### config.mk
export PLATFORM = asap7
export DESIGN_NAME = gated_counter_flat
export DESIGN_NICKNAME = d
export VERILOG_FILES = /design/src/rtl/gated_counter_if.sv /design/src/rtl/gated_counter.sv /design/src/flat_wrapper.sv
export SDC_FILE = /design/constraint.sdc
export NUM_CORES = 1
export LEC_CHECK = 0
export ABC_AREA = 1
export BUFFER_PORTS_ARGS = -buffer_cell BUFx4_ASAP7_75t_R
export CORE_MARGIN = 1.2
export CORE_UTILIZATION = 50
export CORNER = BC
export DETAILED_ROUTE_END_ITERATION = 12
export PLACE_DENSITY = 0.73
export SLEW_MARGIN = 5
export SYNTH_ARGS = -nofsm -noshare
export SYNTH_HDL_FRONTEND = slang
export SYNTH_SLANG_ARGS = --single-unit
### constraint.sdc
# times in ps, capacitances in fF
create_clock -name clk -period 220 [get_ports clk]
set_input_delay 11 -clock clk [delete_from_list [all_inputs] [get_ports clk]]
set_output_delay 11 -clock clk [all_outputs]
set_load 1 [all_outputs]
### src/rtl/gated_counter_if.sv
// Bundle of the gated_counter measurement inputs and latched results.
// The gate-control side (master) drives the four asynchronous controls and
// the measured signal; the counter (slave) returns the latched results.
// dbg_state mirrors the counter FSM state for observation.
interface gated_counter_if #(
  parameter int CNT_W = 32
) ();
  logic             fx_in;
  logic             Counter_EN;
  logic             Latch_EN;
  logic             Counter_Clr;
  logic [CNT_W-1:0] Nx;
  logic [CNT_W-1:0] Ns;
  logic             Data_Valid;
  logic             Overflow;
  logic             Timeout;
  logic [2:0]       dbg_state;

  modport master (
    output fx_in, Counter_EN, Latch_EN, Counter_Clr,
    input  Nx, Ns, Data_Valid, Overflow, Timeout, dbg_state
  );

  modport slave (
    input  fx_in, Counter_EN, Latch_EN, Counter_Clr,
    output Nx, Ns, Data_Valid, Overflow, Timeout, dbg_state
  );
endinterface

### src/rtl/gated_counter.sv
// Reciprocal (equal-precision) gated counter. The preset gate from Counter_EN
// is stretched to an integer number of fx periods: it opens on the first fx
// rising edge and closes on the first fx rising edge after Counter_EN falls.
// Nx counts fx periods and Ns counts clk cycles over that actual gate.
// Optional feature macro GATE_TIMEOUT_EN: bounds the CLOSING wait to TIMEOUT
// clk cycles and reports it through Timeout.
// Data_Valid is a single-cycle pulse with no backpressure: the consumer must
// take Nx/Ns/Overflow/Timeout in the cycle Data_Valid is high (they then hold).
module gated_counter #(
  parameter int CNT_W   = 32,
  parameter int TIMEOUT = 50000000
) (
  input logic            clk,
  input logic            rst_n,
  gated_counter_if.slave bus
);

  typedef enum logic [2:0] {
    IDLE    = 3'd0,
    ARMED   = 3'd1,
    COUNT   = 3'd2,
    CLOSING = 3'd3,
    DONE    = 3'd4
  } state_t;

  if (TIMEOUT < 1) begin : g_timeout_check
    $error("gated_counter: TIMEOUT must be at least 1");
  end

  // two-flop synchronizers plus previous-value flops for edge detection
  logic [1:0] fx_sync_q, fx_sync_d;
  logic [1:0] en_sync_q, en_sync_d;
  logic [1:0] latch_sync_q, latch_sync_d;
  logic [1:0] clr_sync_q, clr_sync_d;
  logic       fx_prev_q, fx_prev_d;
  logic       latch_prev_q, latch_prev_d;

  state_t           state_q, state_d;
  logic [CNT_W-1:0] cnt_x_q, cnt_x_d;
  logic [CNT_W-1:0] cnt_s_q, cnt_s_d;
  logic             ovf_q, ovf_d;
  logic             tmo_q, tmo_d;
  logic [CNT_W-1:0] nx_q, nx_d;
  logic [CNT_W-1:0] ns_q, ns_d;
  logic             dv_q, dv_d;
  logic             ovf_out_q, ovf_out_d;
  logic             tmo_out_q, tmo_out_d;

  logic fx_s, en_s, latch_s, clr_s;
  logic fx_rise, latch_rise;
  logic inc_x, inc_s;

`ifdef GATE_TIMEOUT_EN
  localparam int TMO_W = $clog2(TIMEOUT + 1);
  logic [TMO_W-1:0] tmo_cnt_q, tmo_cnt_d;
`endif

  assign fx_s       = fx_sync_q[1];
  assign en_s       = en_sync_q[1];
  assign latch_s    = latch_sync_q[1];
  assign clr_s      = clr_sync_q[1];
  assign fx_rise    = fx_s & ~fx_prev_q;
  assign latch_rise = latch_s & ~latch_prev_q;

  // synchronizer shift and edge-detect history
  always_comb begin
    fx_sync_d    = {fx_sync_q[0], bus.fx_in};
    en_sync_d    = {en_sync_q[0], bus.Counter_EN};
    latch_sync_d = {latch_sync_q[0], bus.Latch_EN};
    clr_sync_d   = {clr_sync_q[0], bus.Counter_Clr};
    fx_prev_d    = fx_s;
    latch_prev_d = latch_s;
  end

  // gate FSM, saturating counters and result latch; Clr overrides everything
  always_comb begin
    state_d   = state_q;
    cnt_x_d   = cnt_x_q;
    cnt_s_d   = cnt_s_q;
    ovf_d     = ovf_q;
    tmo_d     = tmo_q;
    nx_d      = nx_q;
    ns_d      = ns_q;
    dv_d      = 1'b0;
    ovf_out_d = ovf_out_q;
    tmo_out_d = tmo_out_q;
    inc_x     = 1'b0;
    inc_s     = 1'b0;
`ifdef GATE_TIMEOUT_EN
    tmo_cnt_d = tmo_cnt_q;
`endif
    if (clr_s) begin
      state_d = IDLE;
      cnt_x_d = '0;
      cnt_s_d = '0;
      ovf_d   = 1'b0;
      tmo_d   = 1'b0;
    end else begin
      unique case (state_q)
        IDLE: begin
          if (en_s) state_d = ARMED;
        end
        ARMED: begin
          // the opening fx edge is not counted
          if (fx_rise)    state_d = COUNT;
          else if (!en_s) state_d = DONE;
        end
        COUNT: begin
          inc_s = 1'b1;
          inc_x = fx_rise;
          if (!en_s) begin
            state_d = CLOSING;
`ifdef GATE_TIMEOUT_EN
            tmo_cnt_d = '0;
`endif
          end
        end
        CLOSING: begin
          inc_s = 1'b1;
          if (fx_rise) begin
            // closing edge is counted so the gate spans whole fx periods
            inc_x   = 1'b1;
            state_d = DONE;
          end
`ifdef GATE_TIMEOUT_EN
          else if (tmo_cnt_q == TMO_W'(TIMEOUT - 1)) begin
            state_d = DONE;
            tmo_d   = 1'b1;
          end else begin
            tmo_cnt_d = tmo_cnt_q + 1'b1;
          end
`endif
        end
        DONE: begin
          if (latch_rise) begin
            nx_d      = cnt_x_q;
            ns_d      = cnt_s_q;
            ovf_out_d = ovf_q;
            tmo_out_d = tmo_q;
            dv_d      = 1'b1;
          end
        end
        default: state_d = IDLE;
      endcase
    end
    if (inc_x) begin
      if (cnt_x_q == '1) ovf_d   = 1'b1;
      else               cnt_x_d = cnt_x_q + 1'b1;
    end
    if (inc_s) begin
      if (cnt_s_q == '1) ovf_d   = 1'b1;
      else               cnt_s_d = cnt_s_q + 1'b1;
    end
  end

  // state register; reset discards any measurement in progress
  always_ff @(posedge clk or negedge rst_n) begin
    if (!rst_n) begin
      fx_sync_q    <= '0;
      en_sync_q    <= '0;
      latch_sync_q <= '0;
      clr_sync_q   <= '0;
      fx_prev_q    <= 1'b0;
      latch_prev_q <= 1'b0;
      state_q      <= IDLE;
      cnt_x_q      <= '0;
      cnt_s_q      <= '0;
      ovf_q        <= 1'b0;
      tmo_q        <= 1'b0;
      nx_q         <= '0;
      ns_q         <= '0;
      dv_q         <= 1'b0;
      ovf_out_q    <= 1'b0;
      tmo_out_q    <= 1'b0;
`ifdef GATE_TIMEOUT_EN
      tmo_cnt_q    <= '0;
`endif
    end else begin
      fx_sync_q    <= fx_sync_d;
      en_sync_q    <= en_sync_d;
      latch_sync_q <= latch_sync_d;
      clr_sync_q   <= clr_sync_d;
      fx_prev_q    <= fx_prev_d;
      latch_prev_q <= latch_prev_d;
      state_q      <= state_d;
      cnt_x_q      <= cnt_x_d;
      cnt_s_q      <= cnt_s_d;
      ovf_q        <= ovf_d;
      tmo_q        <= tmo_d;
      nx_q         <= nx_d;
      ns_q         <= ns_d;
      dv_q         <= dv_d;
      ovf_out_q    <= ovf_out_d;
      tmo_out_q    <= tmo_out_d;
`ifdef GATE_TIMEOUT_EN
      tmo_cnt_q    <= tmo_cnt_d;
`endif
    end
  end

  assign bus.Nx         = nx_q;
  assign bus.Ns         = ns_q;
  assign bus.Data_Valid = dv_q;
  assign bus.Overflow   = ovf_out_q;
  assign bus.Timeout    = tmo_out_q;
  assign bus.dbg_state  = state_q;

endmodule

### src/flat_wrapper.sv
// flat-port wrapper written by rule: the top's interface ports become plain ports
module gated_counter_flat 
#(
  parameter int CNT_W   = 32,
  parameter int TIMEOUT = 50000000
)
  (clk, rst_n, bus_fx_in, bus_Counter_EN, bus_Latch_EN, bus_Counter_Clr, bus_Nx, bus_Ns, bus_Data_Valid, bus_Overflow, bus_Timeout, bus_dbg_state);
  gated_counter_if #(.CNT_W(CNT_W)) bus_i ();
  input logic clk;
  input logic rst_n;
  input wire logic [$bits(bus_i.fx_in)-1:0] bus_fx_in;
  input wire logic [$bits(bus_i.Counter_EN)-1:0] bus_Counter_EN;
  input wire logic [$bits(bus_i.Latch_EN)-1:0] bus_Latch_EN;
  input wire logic [$bits(bus_i.Counter_Clr)-1:0] bus_Counter_Clr;
  output wire logic [$bits(bus_i.Nx)-1:0] bus_Nx;
  output wire logic [$bits(bus_i.Ns)-1:0] bus_Ns;
  output wire logic [$bits(bus_i.Data_Valid)-1:0] bus_Data_Valid;
  output wire logic [$bits(bus_i.Overflow)-1:0] bus_Overflow;
  output wire logic [$bits(bus_i.Timeout)-1:0] bus_Timeout;
  output wire logic [$bits(bus_i.dbg_state)-1:0] bus_dbg_state;
  assign bus_i.fx_in = bus_fx_in;
  assign bus_i.Counter_EN = bus_Counter_EN;
  assign bus_i.Latch_EN = bus_Latch_EN;
  assign bus_i.Counter_Clr = bus_Counter_Clr;
  assign bus_Nx = bus_i.Nx;
  assign bus_Ns = bus_i.Ns;
  assign bus_Data_Valid = bus_i.Data_Valid;
  assign bus_Overflow = bus_i.Overflow;
  assign bus_Timeout = bus_i.Timeout;
  assign bus_dbg_state = bus_i.dbg_state;
  gated_counter #(.CNT_W(CNT_W), .TIMEOUT(TIMEOUT)) u_core (.clk(clk), .rst_n(rst_n), .bus(bus_i));
endmodule
### asap7_excerpts/config.mk
# Some lines of asap7/config.mk
# The design's config.mk overrides what is set with ?=.
export DONT_USE_CELLS          = *x1p*_ASAP7* *xp*_ASAP7*
export DONT_USE_CELLS          += SDF* ICG*
export IO_PLACER_H             ?= M4
export IO_PLACER_V             ?= M5
export PLACE_DENSITY ?= 0.60
export MIN_ROUTING_LAYER       ?= M2
export MIN_CLK_ROUTING_LAYER   ?= M4
export MAX_ROUTING_LAYER       ?= M7
### asap7_excerpts/tech.lef
# Some lines of asap7/lef/asap7_tech_1x_201209.lef
LAYER M1
  TYPE ROUTING ;
  DIRECTION VERTICAL ;
  PITCH 0.036 ;
  WIDTH 0.018 ;
END M1
LAYER M2
  TYPE ROUTING ;
  DIRECTION HORIZONTAL ;
  WIDTH 0.018 ;
  PITCH 0.045 0.036 ;
END M2
LAYER M3
  TYPE ROUTING ;
  DIRECTION VERTICAL ;
  PITCH 0.036 ;
  WIDTH 0.018 ;
END M3
LAYER M4
  TYPE ROUTING ;
  DIRECTION HORIZONTAL ;
  PITCH 0.048 ;
  WIDTH 0.024 ;
END M4
LAYER M5
  TYPE ROUTING ;
  DIRECTION VERTICAL ;
  PITCH 0.048 ;
  WIDTH 0.024 ;
END M5
LAYER M6
  TYPE ROUTING ;
  DIRECTION HORIZONTAL ;
  PITCH 0.064 ;
  WIDTH 0.032 ;
END M6
LAYER M7
  TYPE ROUTING ;
  DIRECTION VERTICAL ;
  PITCH 0.064 ;
  WIDTH 0.032 ;
  TYPE ROUTING ;
  DIRECTION VERTICAL ;
END M7
# Some lines of asap7/lef/asap7sc7p5t_28_R_1x_220121a.lef
SITE asap7sc7p5t
  CLASS CORE ;
  SIZE 0.054 BY 0.270 ;
END asap7sc7p5t
### asap7_excerpts/setRC.tcl
# Some lines of asap7/setRC.tcl
# kohm/um and fF/um, for estimates until the routed wires are extracted.
set_layer_rc -layer M2 -resistance 4.62311E-02 -capacitance 1.84542E-01
set_layer_rc -layer M3 -resistance 3.63251E-02 -capacitance 1.53955E-01
set_layer_rc -layer M4 -resistance 2.03083E-02 -capacitance 1.89434E-01
set_layer_rc -layer M5 -resistance 1.93005E-02 -capacitance 1.71593E-01
set_layer_rc -layer M6 -resistance 1.18619E-02 -capacitance 1.76146E-01
set_layer_rc -layer M7 -resistance 1.25311E-02 -capacitance 1.47030E-01
set_wire_rc -signal -resistance 3.23151E-02 -capacitance 1.73323E-01
set_wire_rc -clock -resistance 5.13971E-02 -capacitance 1.44549E-01
### asap7_excerpts/cells.lib
/* An excerpt, not the whole library; the values are those that the flow read. It holds, for a
   selection of cell families, the type with the most instances after synthesis of the first run.
   Some cells of the worst setup path after synthesis of the first run are included. Delay tables
   are given for some arcs of that path, cut to the rows and columns near its slews and loads. Of an
   arc's conditions, only those that set its delay on the path are kept. Units and nominal
   conditions, the same in each file, are given once. Other cells, attributes and tables are
   omitted. */
/* asap7/lib/NLDM/asap7sc7p5t_AO_RVT_FF_nldm_211120.lib.gz */
library (asap7sc7p5t_AO_RVT_FF_nldm_211120) {
  delay_model : table_lookup;
  capacitive_load_unit (1,ff);
  leakage_power_unit : "1pW";
  time_unit : "1ps";
  voltage_unit : "1V";
  nom_temperature : 0;
  nom_voltage : 0.77;
  operating_conditions (PVT_0P77V_0C) {
    process : 1;
    temperature : 0;
    voltage : 0.77;
  }
  cell (AO21x1_ASAP7_75t_R) {
    area : 0.08748;
    leakage_power () {
      value : 82.0151;
    }
    pin (Y) {
      direction : output;
      function : "(A1 * A2) + (B)";
      max_capacitance : 46.08;
    }
    pin (A1) {
      direction : input;
      capacitance : 0.620008;
      rise_capacitance : 0.620008;
      fall_capacitance : 0.611597;
    }
    pin (A2) {
      direction : input;
      capacitance : 0.634173;
      rise_capacitance : 0.634173;
      fall_capacitance : 0.634001;
    }
    pin (B) {
      direction : input;
      capacitance : 0.634463;
      rise_capacitance : 0.626818;
      fall_capacitance : 0.634463;
    }
  }
}
/* asap7/lib/NLDM/asap7sc7p5t_INVBUF_RVT_FF_nldm_220122.lib.gz */
library (asap7sc7p5t_INVBUF_RVT_FF_nldm_211120) {
  lu_table_template (delay_template_7x7_x1) {
    variable_1 : input_net_transition;
    variable_2 : total_output_net_capacitance;
  }
  cell (BUFx6f_ASAP7_75t_R) {
    area : 0.1458;
    pin (Y) {
      direction : output;
      function : "A";
      max_capacitance : 184.32;
      timing () {
        related_pin : "A";
        timing_sense : positive_unate;
        timing_type : combinational;
        cell_rise (delay_template_7x7_x1) {
          index_1 ("20, 40");
          index_2 ("5.76, 11.52");
          values ( \
            "17.0001, 19.9247", \
            "20.5212, 23.5191" \
          );
        }
      }
    }
    pin (A) {
      direction : input;
      capacitance : 1.33316;
      rise_capacitance : 1.33316;
      fall_capacitance : 1.32962;
    }
  }
  cell (INVx1_ASAP7_75t_R) {
    area : 0.04374;
    leakage_power () {
      value : 32.6162;
    }
    pin (Y) {
      direction : output;
      function : "!A";
      max_capacitance : 46.08;
    }
    pin (A) {
      direction : input;
      capacitance : 0.683716;
      rise_capacitance : 0.683678;
      fall_capacitance : 0.683716;
    }
  }
}
/* asap7/lib/NLDM/asap7sc7p5t_OA_RVT_FF_nldm_211120.lib.gz */
library (asap7sc7p5t_OA_RVT_FF_nldm_211120) {
  lu_table_template (delay_template_7x7_x1) {
    variable_1 : input_net_transition;
    variable_2 : total_output_net_capacitance;
  }
  cell (OAI21x1_ASAP7_75t_R) {
    area : 0.11664;
    pin (Y) {
      direction : output;
      function : "(!A1 * !A2) + (!B)";
      max_capacitance : 46.08;
      timing () {
        related_pin : "B";
        timing_sense : negative_unate;
        timing_type : combinational;
        when : "(!A1 * A2)";
        cell_fall (delay_template_7x7_x1) {
          index_1 ("10, 20");
          index_2 ("0.72, 1.44");
          values ( \
            "7.78411, 9.36725", \
            "9.66994, 11.7389" \
          );
        }
      }
    }
    pin (A1) {
      direction : input;
      capacitance : 1.23921;
      rise_capacitance : 1.23921;
      fall_capacitance : 1.22492;
    }
    pin (A2) {
      direction : input;
      capacitance : 1.07892;
      rise_capacitance : 1.07761;
      fall_capacitance : 1.07892;
    }
    pin (B) {
      direction : input;
      capacitance : 1.37889;
      rise_capacitance : 1.37827;
      fall_capacitance : 1.37889;
    }
  }
}
/* asap7/lib/NLDM/asap7sc7p5t_SIMPLE_RVT_FF_nldm_211120.lib.gz */
library (asap7sc7p5t_SIMPLE_RVT_FF_nldm_250407) {
  lu_table_template (delay_template_7x7) {
    variable_1 : input_net_transition;
    variable_2 : total_output_net_capacitance;
  }
  cell (NAND2x1_ASAP7_75t_R) {
    area : 0.08748;
    cell_leakage_power : 73.0228;
    leakage_power () {
      value : 73.0228;
    }
    pin (Y) {
      direction : output;
      function : "(!A) + (!B)";
      max_capacitance : 46.08;
      timing () {
        related_pin : "B";
        timing_sense : negative_unate;
        timing_type : combinational;
        cell_rise (delay_template_7x7) {
          index_1 ("10, 20, 40");
          index_2 ("0.72, 1.44");
          values ( \
            "7.80387, 9.91639", \
            "10.0462, 12.84", \
            "13.3297, 16.99" \
          );
        }
      }
    }
    pin (A) {
      direction : input;
      capacitance : 1.07898;
      rise_capacitance : 1.07898;
      fall_capacitance : 1.04531;
    }
    pin (B) {
      direction : input;
      capacitance : 1.08055;
      rise_capacitance : 1.07894;
      fall_capacitance : 1.08055;
    }
  }
  cell (NOR2x1_ASAP7_75t_R) {
    area : 0.08748;
    cell_leakage_power : 45.8729;
    leakage_power () {
      value : 45.8729;
    }
    pin (Y) {
      direction : output;
      function : "(!A * !B)";
      max_capacitance : 46.08;
    }
    pin (A) {
      direction : input;
      capacitance : 1.08944;
      rise_capacitance : 1.05275;
      fall_capacitance : 1.08944;
    }
    pin (B) {
      direction : input;
      capacitance : 1.10419;
      rise_capacitance : 1.10419;
      fall_capacitance : 1.10223;
    }
  }
}
/* asap7/lib/NLDM/asap7sc7p5t_SEQ_RVT_FF_nldm_220123.lib */
library (asap7sc7p5t_SEQ_RVT_FF_nldm_220123) {
  lu_table_template (delay_template_7x7) {
    variable_1 : input_net_transition;
    variable_2 : total_output_net_capacitance;
  }
  cell (DFFASRHQNx1_ASAP7_75t_R) {
    area : 0.37908;
    leakage_power () {
      value : 190.671;
    }
    pin (QN) {
      direction : output;
      function : "IQN";
      max_capacitance : 46.08;
      timing () {
        related_pin : "CLK";
        timing_sense : non_unate;
        timing_type : rising_edge;
        cell_rise (delay_template_7x7) {
          index_1 ("5, 10, 20");
          index_2 ("1.44, 2.88, 5.76");
          values ( \
            "40.4758, 46.3054, 55.9834", \
            "42.001, 47.8334, 57.5094", \
            "44.7092, 50.5411, 60.2201" \
          );
        }
      }
    }
    pin (CLK) {
      direction : input;
      capacitance : 0.503152;
      rise_capacitance : 0.503152;
      fall_capacitance : 0.502958;
    }
    pin (D) {
      direction : input;
      capacitance : 0.623429;
      rise_capacitance : 0.623429;
      fall_capacitance : 0.620511;
    }
    pin (RESETN) {
      direction : input;
      capacitance : 0.802909;
      rise_capacitance : 0.802909;
      fall_capacitance : 0.800303;
    }
    pin (SETN) {
      direction : input;
      capacitance : 1.16446;
      rise_capacitance : 1.16211;
      fall_capacitance : 1.16446;
    }
    ff (IQN,IQNN) {
      clear : "!SETN";
      clocked_on : "CLK";
      next_state : "!D";
      preset : "!RESETN";
    }
  }
}
After elaboration in Yosys (flattened, before gate mapping)
Cells that the tools add are included.

Equality and inequality tests: 11. Reductions and logical operators: 4. $add $sub $neg: 2. Bitwise logic cells: 5. Mux-type cells: 26.

Operators by type and width (number): two-way mux 32 bit (6); adder 32 x 1 -> 32 bit, second input constant (2); == test 32 bit, second input constant (2); two-way mux 3 bit (6); one-hot mux 3 bit (5 select lines) (1); two-way mux 1 bit (12); == test 3 x 2 -> 1 bit, second input constant (2); != test 3 x 1 -> 1 bit, second input constant (2); AND reduction 5 bit (1); != test 4 bit, second input constant (1); == test 3 x 1 -> 1 bit, second input constant (1); == test 3 bit, second input constant (1); logical NOT 3 bit (1); != test 3 bit, second input constant (1); NOT 1 bit (3); AND reduction 3 bit (1); bitwise AND 1 bit (2); != test 2 x 1 -> 1 bit, second input constant (1); one-hot mux 1 bit (2 select lines) (1); OR reduction 2 bit (1).

Input bits: 6. Word-level logic and storage cells: 62. Output and inout port bits: 70. Bits in registers: 144.

Logic depth before layout (Yosys ltp)
Gate-level depths: netlist of the first run.

Word-level depth: 8. Mapped depth: 10. Mapped depth without buffers: 8.

Worst setup path before layout of the first run
No wires, ideal clock.

Path type: register to register. Start: register u_core.cnt_s_q[3]. End: register u_core.cnt_s_q[23]. Library setup time: 15.0 ps. Arrival: 205.3 ps. Clock period less this slack: 220.3 ps. Setup slack: -0.3 ps. Required time: 205.0 ps. Path buffers: 1. Stages on the path, launching flop included: 10. Cells stage by stage: DFFASRHQNx1 NOR2x1 NAND2x2 NOR2x2 NAND2x2 OAI21x1 INVx2 BUFx6f OAI21x1 NAND2x1.

Longest elaborated chain between the ends: 3. Elaborated cells between the ends (all ways): 4. Those cells by class: add/sub: 1; eq/ne: 1; mux: 2.

Ends and longest elaborated chain: start, declared (RTL line gated_counter.sv:40) `logic [CNT_W-1:0] cnt_s_q, cnt_s_d;`; start signal, assigned (RTL line gated_counter.sv:187) `cnt_s_q <= cnt_s_d;`; adder 32 x 1 -> 32 bit / == test 32 bit (equally long branches) (RTL line gated_counter.sv:152, gated_counter.sv:151); two-way mux 32 bit * (RTL line gated_counter.sv:151) `if (cnt_s_q == '1) ovf_d = 1'b1;`; two-way mux 32 bit * (RTL line gated_counter.sv:150) `if (inc_s) begin`; net u_core.cnt_s_d[23] (RTL line gated_counter.sv:40).

Mark *: on every way through the listed nets, which the timed path passes. The rest lies on a longest branch. A chain may end at the register's enable or synchronous reset.

Worst setup path after layout of the first run
Start: register u_core.cnt_x_q[5]. End: register u_core.cnt_x_q[17].

Longest elaborated chain between the ends: 3. Elaborated cells between the ends (all ways): 4. Those cells by class: add/sub: 1; eq/ne: 1; mux: 2.

Ends and longest elaborated chain: start, declared (RTL line gated_counter.sv:39) `logic [CNT_W-1:0] cnt_x_q, cnt_x_d;`; start signal, assigned (RTL line gated_counter.sv:186) `cnt_x_q <= cnt_x_d;`; adder 32 x 1 -> 32 bit / == test 32 bit (equally long branches) (RTL line gated_counter.sv:148, gated_counter.sv:147); two-way mux 32 bit * (RTL line gated_counter.sv:147) `if (cnt_x_q == '1) ovf_d = 1'b1;`; two-way mux 32 bit * (RTL line gated_counter.sv:146) `if (inc_x) begin`; net u_core.cnt_x_d[17] (RTL line gated_counter.sv:39).

Marks and branches as above.

The excerpt's cells in the synthesized netlist of the first run
Instances and area: NOR2x1 (number 154, area 13.472 um2); DFFASRHQNx1 (number 144, area 54.588 um2); NAND2x1 (number 131, area 11.460 um2); INVx1 (number 125, area 5.468 um2); AO21x1 (number 72, area 6.299 um2); OAI21x1 (number 53, area 6.182 um2); BUFx6f (number 4, area 0.583 um2); types not in the excerpt (22) (number 237, area 27.017 um2); all cells (number 920, area 125.067 um2).

Worst setup path after synthesis of the first run, arc by arc
No wires, ideal clock.

Path type: register to register. Launch clock arrival: 0.0 ps.

Arc by arc: DFFASRHQNx1 (pins CLK -> QN, transitions rise -> rise, input transition 0.0 ps, fanout 5, load 5.07 fF, arc delay 52.1 ps, arrival at the output 52.1 ps); NOR2x1 (pins A -> Y, transitions rise -> fall, input transition 39.9 ps, fanout 2, load 2.82 fF, arc delay 21.6 ps, arrival at the output 73.8 ps); NAND2x2 (pins B -> Y, transitions fall -> rise, input transition 25.1 ps, fanout 5, load 5.93 fF, arc delay 19.1 ps, arrival at the output 92.8 ps); NOR2x2 (pins A -> Y, transitions rise -> fall, input transition 25.2 ps, fanout 7, load 7.05 fF, arc delay 19.8 ps, arrival at the output 112.6 ps); NAND2x2 (pins A -> Y, transitions fall -> rise, input transition 25.0 ps, fanout 5, load 5.49 fF, arc delay 19.9 ps, arrival at the output 132.5 ps); OAI21x1 (pins A1 -> Y, transitions rise -> fall, input transition 24.7 ps, fanout 4, load 5.57 fF, arc delay 19.3 ps, arrival at the output 151.9 ps); INVx2 (pins A -> Y, transitions fall -> rise, input transition 32.5 ps, fanout 4, load 4.22 fF, arc delay 16.2 ps, arrival at the output 168.0 ps); BUFx6f (pins A -> Y, transitions rise -> rise, input transition 20.0 ps, fanout 10, load 11.23 fF, arc delay 19.8 ps, arrival at the output 187.8 ps); OAI21x1 (pins B -> Y, transitions rise -> fall, input transition 14.9 ps, fanout 1, load 1.08 fF, arc delay 9.6 ps, arrival at the output 197.4 ps); NAND2x1 (pins B -> Y, transitions fall -> rise, input transition 11.5 ps, fanout 1, load 0.62 fF, arc delay 7.8 ps, arrival at the output 205.3 ps).

Arrival: 205.3 ps. Required time: 205.0 ps. Setup slack: -0.3 ps.

==> impl_metrics.json, run 1 <==
{
  "synth_most_common_cell": "NOR2x1",
  "syn-cell-area_um2": 125,
  "ys_ff_latch": 144,
  "layout-drive-gt1-share_pct": 23.4,
  "p_leak_nw": 81.3,
  "crit_type": "reg -> reg",
  "insertion_delay_ps": 63,
  "ioPinCount": 76,
  "arrival_ps": 272,
  "first_global_vias": 7811,
  "cts_tree": "built",
  "p_int_mw": 1.27,
  "synth.distinct_cells": 29,
  "grt_first_pass_wirelength_um": 3890,
  "nNetsFinal": 1211,
  "clockRootBuffer": "BUFx4",
  "drv_cap": 0,
  "p_comb_share_pct": 13.6,
  "num_vias": 8378,
  "cp_max_fo": 25,
  "wl_per_cell_um": 1.79,
  "fin_setup_tns_ps": 0,
  "post-route-min-period_ps": 218,
  "ys_top_cells_by_area": "DFFASRHQNx1 44%, NOR2x1 11%, NAND2x1 9.2%",
  "grt_max_degree": 45,
  "hp-class": "in -> async",
  "synth_top_cell_area_share_pct": 43.6,
  "worstPathRequired_ps": 274,
  "ys_top_cells_by_count": "154 x NOR2x1, 144 x DFFASRHQNx1, 131 x NAND2x1, 125 x INVx1, 72 x AO21x1",
  "ant_nets": 0,
  "fmax_ghz": 4.58,
  "status": "completed",
  "synthCells": 920,
  "cts.path.max_buffers": 2,
  "area_delta_synth_final_pct": 21.8,
  "fp.coreArea_um2": 247,
  "critPathCaptureType": "flip-flop",
  "grt_use_total_pct": 9.07,
  "synth-async-reset-ratio_pct": 100,
  "rows": 58,
  "netSwitchingPower_mw": 0.591,
  "die_h_um": 18.2,
  "clkSinkCount": 144,
  "power.share.clock_pct": 54.6,
  "drv_slew": 0,
  "final_core_util_pct": 61.7,
  "power_density_mw_per_mm2": 12200,
  "drtIter0Drc": 102,
  "place.gp.congestion": 0.595,
  "h-tree-depth": 4,
  "skew_ps": 4.19,
  "rsz0062_at_grt": "false",
  "grt_overflow": 0,
  "port_buffers": 74,
  "startpoint_type": "flip-flop",
  "slew_headroom_pct": 54.0,
  "clk_pin_slew_worst_paths_ps": 13,
  "hold_viol": 0,
  "setup_ws_ps": 1.71,
  "synthFlopType": "DFFASRHQNx1",
  "tightest_slew_ps": 147,
  "start_util_pct": 50.6,
  "synth_top_area_cell": "DFFASRHQNx1",
  "syn_area_per_cell_um2": 0.136,
  "yosysWarnings": 1,
  "synth-seq-area-share_pct": 43.6,
  "numCtsBuffers": 17,
  "die_area_um2": 332,
  "hpwl_um": 1750,
  "p_sw_share_pct": 31.8,
  "pwr-share-seq_pct": 31.9,
  "route.detailed.drc": 0,
  "finalSetupViolations": 0,
  "dr.pass1.iters": 4,
  "antenna_cells": 0,
  "vdd_ir_drop_max_uv": 5970,
  "via_per_inst": 6.29,
  "routed_wl_um": 2380,
  "die_w_um": 18.2,
  "holdWs_ps": 3.37,
  "dp_slack_ps": 10.1,
  "period_share_pct": 99.2
}
power by group through the flow:
stage                     Combinational, mW  Sequential (mW)  Clock [mW]
after detailed placement              0.243            0.606           0
after floorplan                       0.183            0.604           0
after global placement                0.241            0.606           0
after global routing                  0.268            0.593        1.06
after CTS                             0.253            0.593        1.03
final                                 0.252            0.593        1.02
cells by family (layout without fill, tap and decap cells):
family	count (synthesis)	in the layout	share of synthesized area, %
flops	144	144	43.6
buf+inv	184	337	8.10
compound gates	161	161	13.5
other cells	2	145	0.0699
xor+xnor	37	37	4.74
simple gates	392	392	29.9
final timing paths:
check	start	endpoint	slack (ps)	cells past startpoint
worst min-delay path	rst_n	u_core.bus.Nx[16]	3	5
min in group clk	bus_Counter_Clr	u_core.clr_sync_q[0]	13	6
max in group asynchronous	rst_n	u_core.bus.Ns[16]	152	5
worst max-delay path	u_core.cnt_x_q[5]	u_core.cnt_x_q[17]	2	9
worst max register to register	u_core.cnt_x_q[5]	u_core.cnt_x_q[17]	2	9
worst min register to register	u_core.fx_sync_q[0]	u_core.fx_sync_q[1]	30	1
worst max-delay path, stage by stage (launching register included):
cell and delay, ps:
DFFASRHQNx1 52, NOR2x1 18, NAND2x1 17, NOR2x2 15, NAND2x2 11, BUFx3 17
OAI21x1 10, BUFx6f 23, NAND2x1 20, OAI21x1 10
cell usage in the layout (no fill, tap or decap), types with 7 or more instances in the layout:
master,instances
DFFASRHQNx1,144
OAI21x1,53
XOR2x2,25
OR2x2,11
INVx1,125
AO21x1,72
BUFx3,74
BUFx4,75
AND3x1,44
BUFx6f,7
AOI21x1,15
NOR2x1,154
TIEHIx1,144
BUFx10,16
XNOR2x2,12
BUFx2,25
OAI22x1,10
NAND2x1,130
OA21x2,9
NOR3x1,14
NAND3x1,21
layout make-up:
| type | count | area (um^2) |
|---|---|---|
| clock buffer | 24 | 4.72 |
| tie | 145 | 6.34 |
| multi-input combinational | 590 | 60.3 |
| tap | 116 | 3.38 |
| inverter | 128 | 5.64 |
| sequential | 144 | 54.6 |
| fill | 1333 | 94.6 |
| clock inverter | 6 | 0.539 |
| timing repair buffer | 179 | 16.8 |
registers in the layout, indices dropped and copies added (netlist names):
name,flops
u_core.bus.dbg_state,3
u_core.ovf_q,1
u_core.cnt_x_q,32
u_core.latch_prev_q,1
u_core.latch_sync_q,2
u_core.fx_sync_q,2
u_core.bus.Overflow,1
u_core.bus.Ns,32
u_core.bus.Nx,32
u_core.cnt_s_q,32
u_core.en_sync_q,2
u_core.fx_prev_q,1
u_core.bus.Data_Valid,1
u_core.clr_sync_q,2
through the flow:
step           std cells  cell area [um^2]  total power, mW
2_1_floorplan       1063               131            0.787
3_3_place_gp        1276               145            0.847
3_5_place_dp        1276               145            0.849
4_1_cts             1330               152             1.87
5_1_grt             1332               152             1.92
6_report            1332               152             1.86
metal layers:
metal / GRT usage [%] / wire (um) / up-vias
M1: - / - / 3265
M4: 2.29 / 218 / 44
M7: 0 / 0 / -
M3: 17.3 / 1120 / 405
M5: 1.88 / 38 / 0
M6: 0 / 0 / 0
M2: 23.2 / 1000 / 4664
repair_timing:
action / 4_1_cts / 5_1_grt
setup buffers: 0 / 2
resized for setup: 0 / 1
setup endpoints to repair: 0 / 12
endpoints found under the hold margin: 48 / 0
hold buffers: 24 / 0
Power figures use the tool's default switching activity.
==> run 2, diff against run 1 <==
--- a/config.mk
+++ b/config.mk
@@ -6,7 +6,7 @@
 export NUM_CORES = 1
 export LEC_CHECK = 0
 export ABC_AREA = 1
-export BUFFER_PORTS_ARGS = -buffer_cell BUFx4_ASAP7_75t_R
+export BUFFER_PORTS_ARGS = -buffer_cell BUFx2_ASAP7_75t_R
 export CORE_MARGIN = 1.2
 export CORE_UTILIZATION = 50
 export CORNER = BC
==> constraint.sdc (replaced) <==
# times in ps, capacitances in fF
create_clock -name clk -period 220 [get_ports clk]
set_input_delay 44 -clock clk [delete_from_list [all_inputs] [get_ports clk]]
set_output_delay 44 -clock clk [all_outputs]
set_load 1 [all_outputs]
==> run 2 against run 1 <==
Global-route usage decreased by 0.13 points. Flip-flop and latch count unchanged. Routed wire length decreased by 1.1%. Worst setup slack improved by 6.2 ps. Register-to-register slack improved by 6 ps. Cell area decreased by 1.8%. Highest routed layer unchanged.
==> impl_metrics.json, run 2 (same netlist as run 1, synthesis figures left out) <==
{
  "status": "completed",
  "fin_setup_tns_ps": 0,
  "insertion_delay_ps": 62,
  "path_depth": 7,
  "rows": 58,
  "num_vias": 8422,
  "final_common_cell": "NOR2x1",
  "holdWs_ps": 3.24,
  "die_h_um": 18.2,
  "die_area_um2": 332,
  "power_density_mw_per_mm2": 12300,
  "setup_ws_ps": 7.94,
  "layout-drive-gt1-share_pct": 22.9,
  "startpoint_type": "flip-flop",
  "finalNonFillerCells": 1323,
  "dp_slack_ps": 10.4,
  "final_cell_mix": "154 x NOR2x1, 144 x DFFASRHQNx1, 144 x TIEHIx1, 130 x NAND2x1, 125 x INVx1",
  "crit_buf_inv": 0,
  "ant_nets": 0,
  "antenna_cells": 0,
  "slowest_delay_ps": 44,
  "slew_headroom_pct": 70.1,
  "start_util_pct": 50.6,
  "port_buffers": 74,
  "grt_first_pass_wirelength_um": 3840,
  "slowest_stage": "DFFASRHQNx1",
  "numCtsBuffers": 17,
  "cp_top_family": "simple AND/OR/NAND/NOR gates",
  "routed_wl_um": 2350,
  "vdd_ir_drop_max_uv": 6370,
  "critPathCaptureType": "flip-flop",
  "finalSetupViolations": 0,
  "first_global_vias": 7706,
  "fp.coreArea_um2": 247,
  "die_w_um": 18.2,
  "cts.path.max_buffers": 2,
  "drv_cap": 0,
  "post-route-min-period_ps": 212,
  "period_share_pct": 96.4,
  "area_delta_synth_final_pct": 19.7,
  "tightest_slew_ps": 95.8,
  "clkSinkCount": 144,
  "place.gp.congestion": 0.588,
  "wl_m4_um": 218,
  "route.detailed.drc": 0,
  "worstPathRequired_ps": 272,
  "wl_per_cell_um": 1.78,
  "grt_overflow": 0,
  "worstRegToRegCells": 7,
  "clk_pin_slew_worst_paths_ps": 11,
  "h-tree-depth": 4,
  "route.m3.wl_um": 1090,
  "cp_max_fo": 16,
  "via_per_inst": 6.37,
  "hpwl_um": 1790,
  "final_core_util_pct": 60.6,
  "clockRootBuffer": "BUFx4",
  "m2Wirelength_um": 986,
  "placed_cells": 1277,
  "drv_slew": 0,
  "crit_type": "reg -> reg",
  "ioPinCount": 76,
  "cts_tree": "built",
  "nNetsFinal": 1202,
  "rsz0062_at_grt": "false",
  "grt_use_total_pct": 8.94,
  "hold_viol": 0,
  "fmax_ghz": 4.72,
  "hp-class": "in -> async",
  "p_leak_nw": 78.5,
  "skew_ps": 4.54,
  "grt_max_degree": 40,
  "drtIter0Drc": 157,
  "dr.pass1.iters": 4,
  "crit_chain": "NOR2x1, NAND2x1, NOR2x1, NAND2x1, OAI21x1, NAND2x2, OAI22x1",
  "arrival_ps": 264
}
run 2: cell count changes in the layout (fill, tap and decap cells not counted), sizes merged:
cell / previous run / this run
INV: 134 / 135
BUF: 203 / 193
run 2: final timing paths:
| check | slack (ps) | start | endpoint |
|---|---|---|---|
| worst max-delay path | 8 | u_core.cnt_s_q[20] | u_core.cnt_s_q[1] |
| worst min-delay path | 3 | rst_n | u_core.cnt_x_q[15] |
| worst max register to register | 8 | u_core.cnt_s_q[20] | u_core.cnt_s_q[1] |
| worst min register to register | 29 | u_core.clr_sync_q[0] | u_core.clr_sync_q[1] |
| max in group asynchronous | 143 | rst_n | u_core.cnt_s_q[24] |
| min in group clk | 3 | bus_Counter_Clr | u_core.clr_sync_q[0] |
run 2: per-layer routing:
layer	global-route usage [%]	part of all wire, %	vias to the layer above
M7	0	0	-
M6	0	0	0
M5	2.19	2.5	0
M4	2.37	9.3	59
M3	16.5	46	417
M2	23.1	42	4699
M1	-	-	3247
run 2: stage by stage:
step | cell area [um^2] | total power [mW]
6_report | 150 | 1.84
3_3_place_gp | 143 | 0.843
4_1_cts | 149 | 1.85
5_1_grt | 150 | 1.90
2_1_floorplan | 131 | 0.787
3_5_place_dp | 143 | 0.845
run 2: final cells by class:
class                      count  area, um^2
inverter                     128        5.66
tap                          116        3.38
clock buffer                  23        4.65
clock inverter                 7       0.569
multi-input combinational    590        60.3
sequential                   144        54.6
fill                        1338        97.3
timing repair buffer         170        14.2
tie                          145        6.34
run 2: what timing repair did:
action,4_1_cts,5_1_grt
hold buffers,9,3
endpoints found under the setup margin,0,24
gates resized for setup,0,2
setup buffers,0,4
endpoints found under the hold margin,29,3
run 2: report_power, final:
group	leakage, nW	switching [mW]	total (mW)	internal (mW)
combinational	59.2	0.176	0.244	0.0677
clock	4.83	0.398	1.01	0.608
sequential	14.5	0.0132	0.593	0.580
==> run 3, diff against run 2 <==
--- a/config.mk
+++ b/config.mk
@@ -6,12 +6,12 @@
 export NUM_CORES = 1
 export LEC_CHECK = 0
 export ABC_AREA = 1
-export BUFFER_PORTS_ARGS = -buffer_cell BUFx2_ASAP7_75t_R
 export CORE_MARGIN = 1.2
 export CORE_UTILIZATION = 50
 export CORNER = BC
 export DETAILED_ROUTE_END_ITERATION = 12
-export PLACE_DENSITY = 0.73
+export DONT_BUFFER_PORTS = 1
+export PLACE_DENSITY = 0.7
 export SLEW_MARGIN = 5
 export SYNTH_ARGS = -nofsm -noshare
 export SYNTH_HDL_FRONTEND = slang
==> run 3 against run 2 <==
Critical path type unchanged. Combinational power barely moved. Count of clock-buffer cells in the layout is the same. First-iteration DRC count up 5.1%. Clock power about the same. Highest routed layer unchanged. Hold slack better by 6.8 ps. Largest cell class unchanged. Cell area decreased by 2.3%. Clock skew fell by 0.46 ps. Sequential share of layout area grew 0.85 points. Sequential power is essentially flat. Maximum frequency down 2.2%.
==> impl_metrics.json, run 3 (same netlist as run 1, synthesis figures left out) <==
{
  "tightest_slew_ps": 188,
  "clk_pin_slew_worst_paths_ps": 13,
  "drtIter0Drc": 165,
  "num_vias": 8095,
  "die_h_um": 18.2,
  "final_area_um2": 146,
  "route.detailed.drc": 0,
  "skew_ps": 4.08,
  "via_per_inst": 6.38,
  "final_common_cell": "NOR2x1",
  "first_global_vias": 7388,
  "fin_setup_tns_ps": 0,
  "wl_per_cell_um": 1.84,
  "grt_overflow": 0,
  "cts_tree": "built",
  "hpwl_um": 1700,
  "hp-class": "in -> async",
  "dr.pass1.iters": 4,
  "die_area_um2": 332,
  "crit_type": "reg -> reg",
  "grt_first_pass_wirelength_um": 3760,
  "numCtsBuffers": 17,
  "start_util_pct": 50.6,
  "critPathCaptureType": "flip-flop",
  "rows": 58,
  "antenna_cells": 0,
  "nNetsFinal": 1146,
  "wl_m4_um": 242,
  "route.m3.wl_um": 1060,
  "grt_use_total_pct": 8.82,
  "routed_wl_um": 2330,
  "period_share_pct": 98.5,
  "setup_ws_ps": 3.21,
  "finalSetupViolations": 0,
  "rsz0062_at_grt": "true",
  "post-route-min-period_ps": 217,
  "arrival_ps": 264,
  "place.gp.congestion": 0.574,
  "status": "completed",
  "ant_nets": 0,
  "h-tree-depth": 4,
  "clockRootBuffer": "BUFx4",
  "ioPinCount": 76,
  "layout-drive-gt1-share_pct": 19.3,
  "dpl_cell_area_um2": 138,
  "die_w_um": 18.2,
  "fill_cells": 1327,
  "area_delta_synth_final_pct": 16.9,
  "fmax_ghz": 4.61,
  "m2Wirelength_um": 973,
  "clkSinkCount": 144,
  "dp_slack_ps": 2.46,
  "holdWs_ps": 10.1,
  "port_buffers": 0,
  "slew_headroom_pct": 41.1,
  "vdd_ir_drop_max_uv": 5520,
  "cts.path.max_buffers": 2,
  "drv_slew": 0,
  "insertion_delay_ps": 63,
  "fp.coreArea_um2": 247,
  "cp_max_fo": 15,
  "worstPathRequired_ps": 267,
  "grt_max_degree": 145,
  "final_cell_mix": "153 x NOR2x1, 144 x DFFASRHQNx1, 144 x TIEHIx1, 130 x NAND2x1, 125 x INVx1",
  "p_leak_nw": 75.9,
  "startpoint_type": "flip-flop",
  "drv_cap": 0,
  "power_density_mw_per_mm2": 12700,
  "hold_viol": 0
}
[run 3: changes by cell type in the layout (fill, tap and decap cells not counted), sizes merged]
cell,before,now
BUF,193,137
INV,135,137
[run 3: worst max-delay path, stage by stage (launching register included)]
cell	delay (ps)
DFFASRHQNx1	45
NOR2x1	18
NAND2x1	15
NOR2x1	15
NAND2x1	12
OAI21x1	27
BUFx6f	23
BUFx3	19
NOR3x1	11
NOR2x1	10
[run 3: final timing paths]
| kind | start | endpoint | slack, ps | cells after the start |
|---|---|---|---|---|
| min in group clk | bus_fx_in | u_core.fx_sync_q[0] | 15 | 4 |
| max reg2reg | u_core.cnt_s_q[19] | u_core.cnt_s_q[25] | 3 | 9 |
| max in group asynchronous | rst_n | u_core.bus.Nx[5] | 113 | 4 |
| min reg2reg | u_core.latch_sync_q[0] | u_core.latch_sync_q[1] | 30 | 1 |
| min | rst_n | u_core.bus.Nx[19] | 10 | 3 |
| max | u_core.cnt_s_q[19] | u_core.cnt_s_q[25] | 3 | 9 |
[run 3: cell type report]
type	instances	area, um^2	area share [%]
multi-input cells	590	60.4	41.3
flip-flops and latches	144	54.6	37.3
repair buffers	114	10.6	7.25
tie cells	145	6.34	4.34
inverters	128	5.66	3.87
clock buffers	23	4.45	3.04
well taps	116	3.38	2.31
clock inverters	9	0.846	0.578
[run 3: stage by stage]
stage / std cells / total power [mW] / util [%]
floorplan: 1063 / 0.787 / -
detailed placement: 1206 / 0.812 / 55.8
CTS: 1253 / 1.85 / 58.5
global placement: 1206 / 0.809 / 55.8
global route: 1269 / 1.91 / 59.2
finish: 1269 / 1.85 / 59.2
[run 3: power by group]
| group | switching [mW] | internal, mW |
|---|---|---|
| combinational | 0.174 | 0.0699 |
| clock | 0.425 | 0.589 |
| sequential | 0.0135 | 0.579 |
[run 3: per-layer routing]
layer | track usage (%) | vias to the layer above | part of all wire [%]
M7 | 0 | - | 0
M6 | 0 | 0 | 0
M5 | 1.99 | 0 | 2.3
M4 | 2.68 | 48 | 10
M3 | 16.1 | 415 | 45
M2 | 22.8 | 4495 | 42
M1 | - | 3137 | -
[run 3: what timing repair did]
action	4_1_cts	5_1_grt
endpoints found under the hold margin	148	55
setup endpoints to repair	8	26
hold buffers	13	7
pin swaps	0	4
setup buffers	2	8
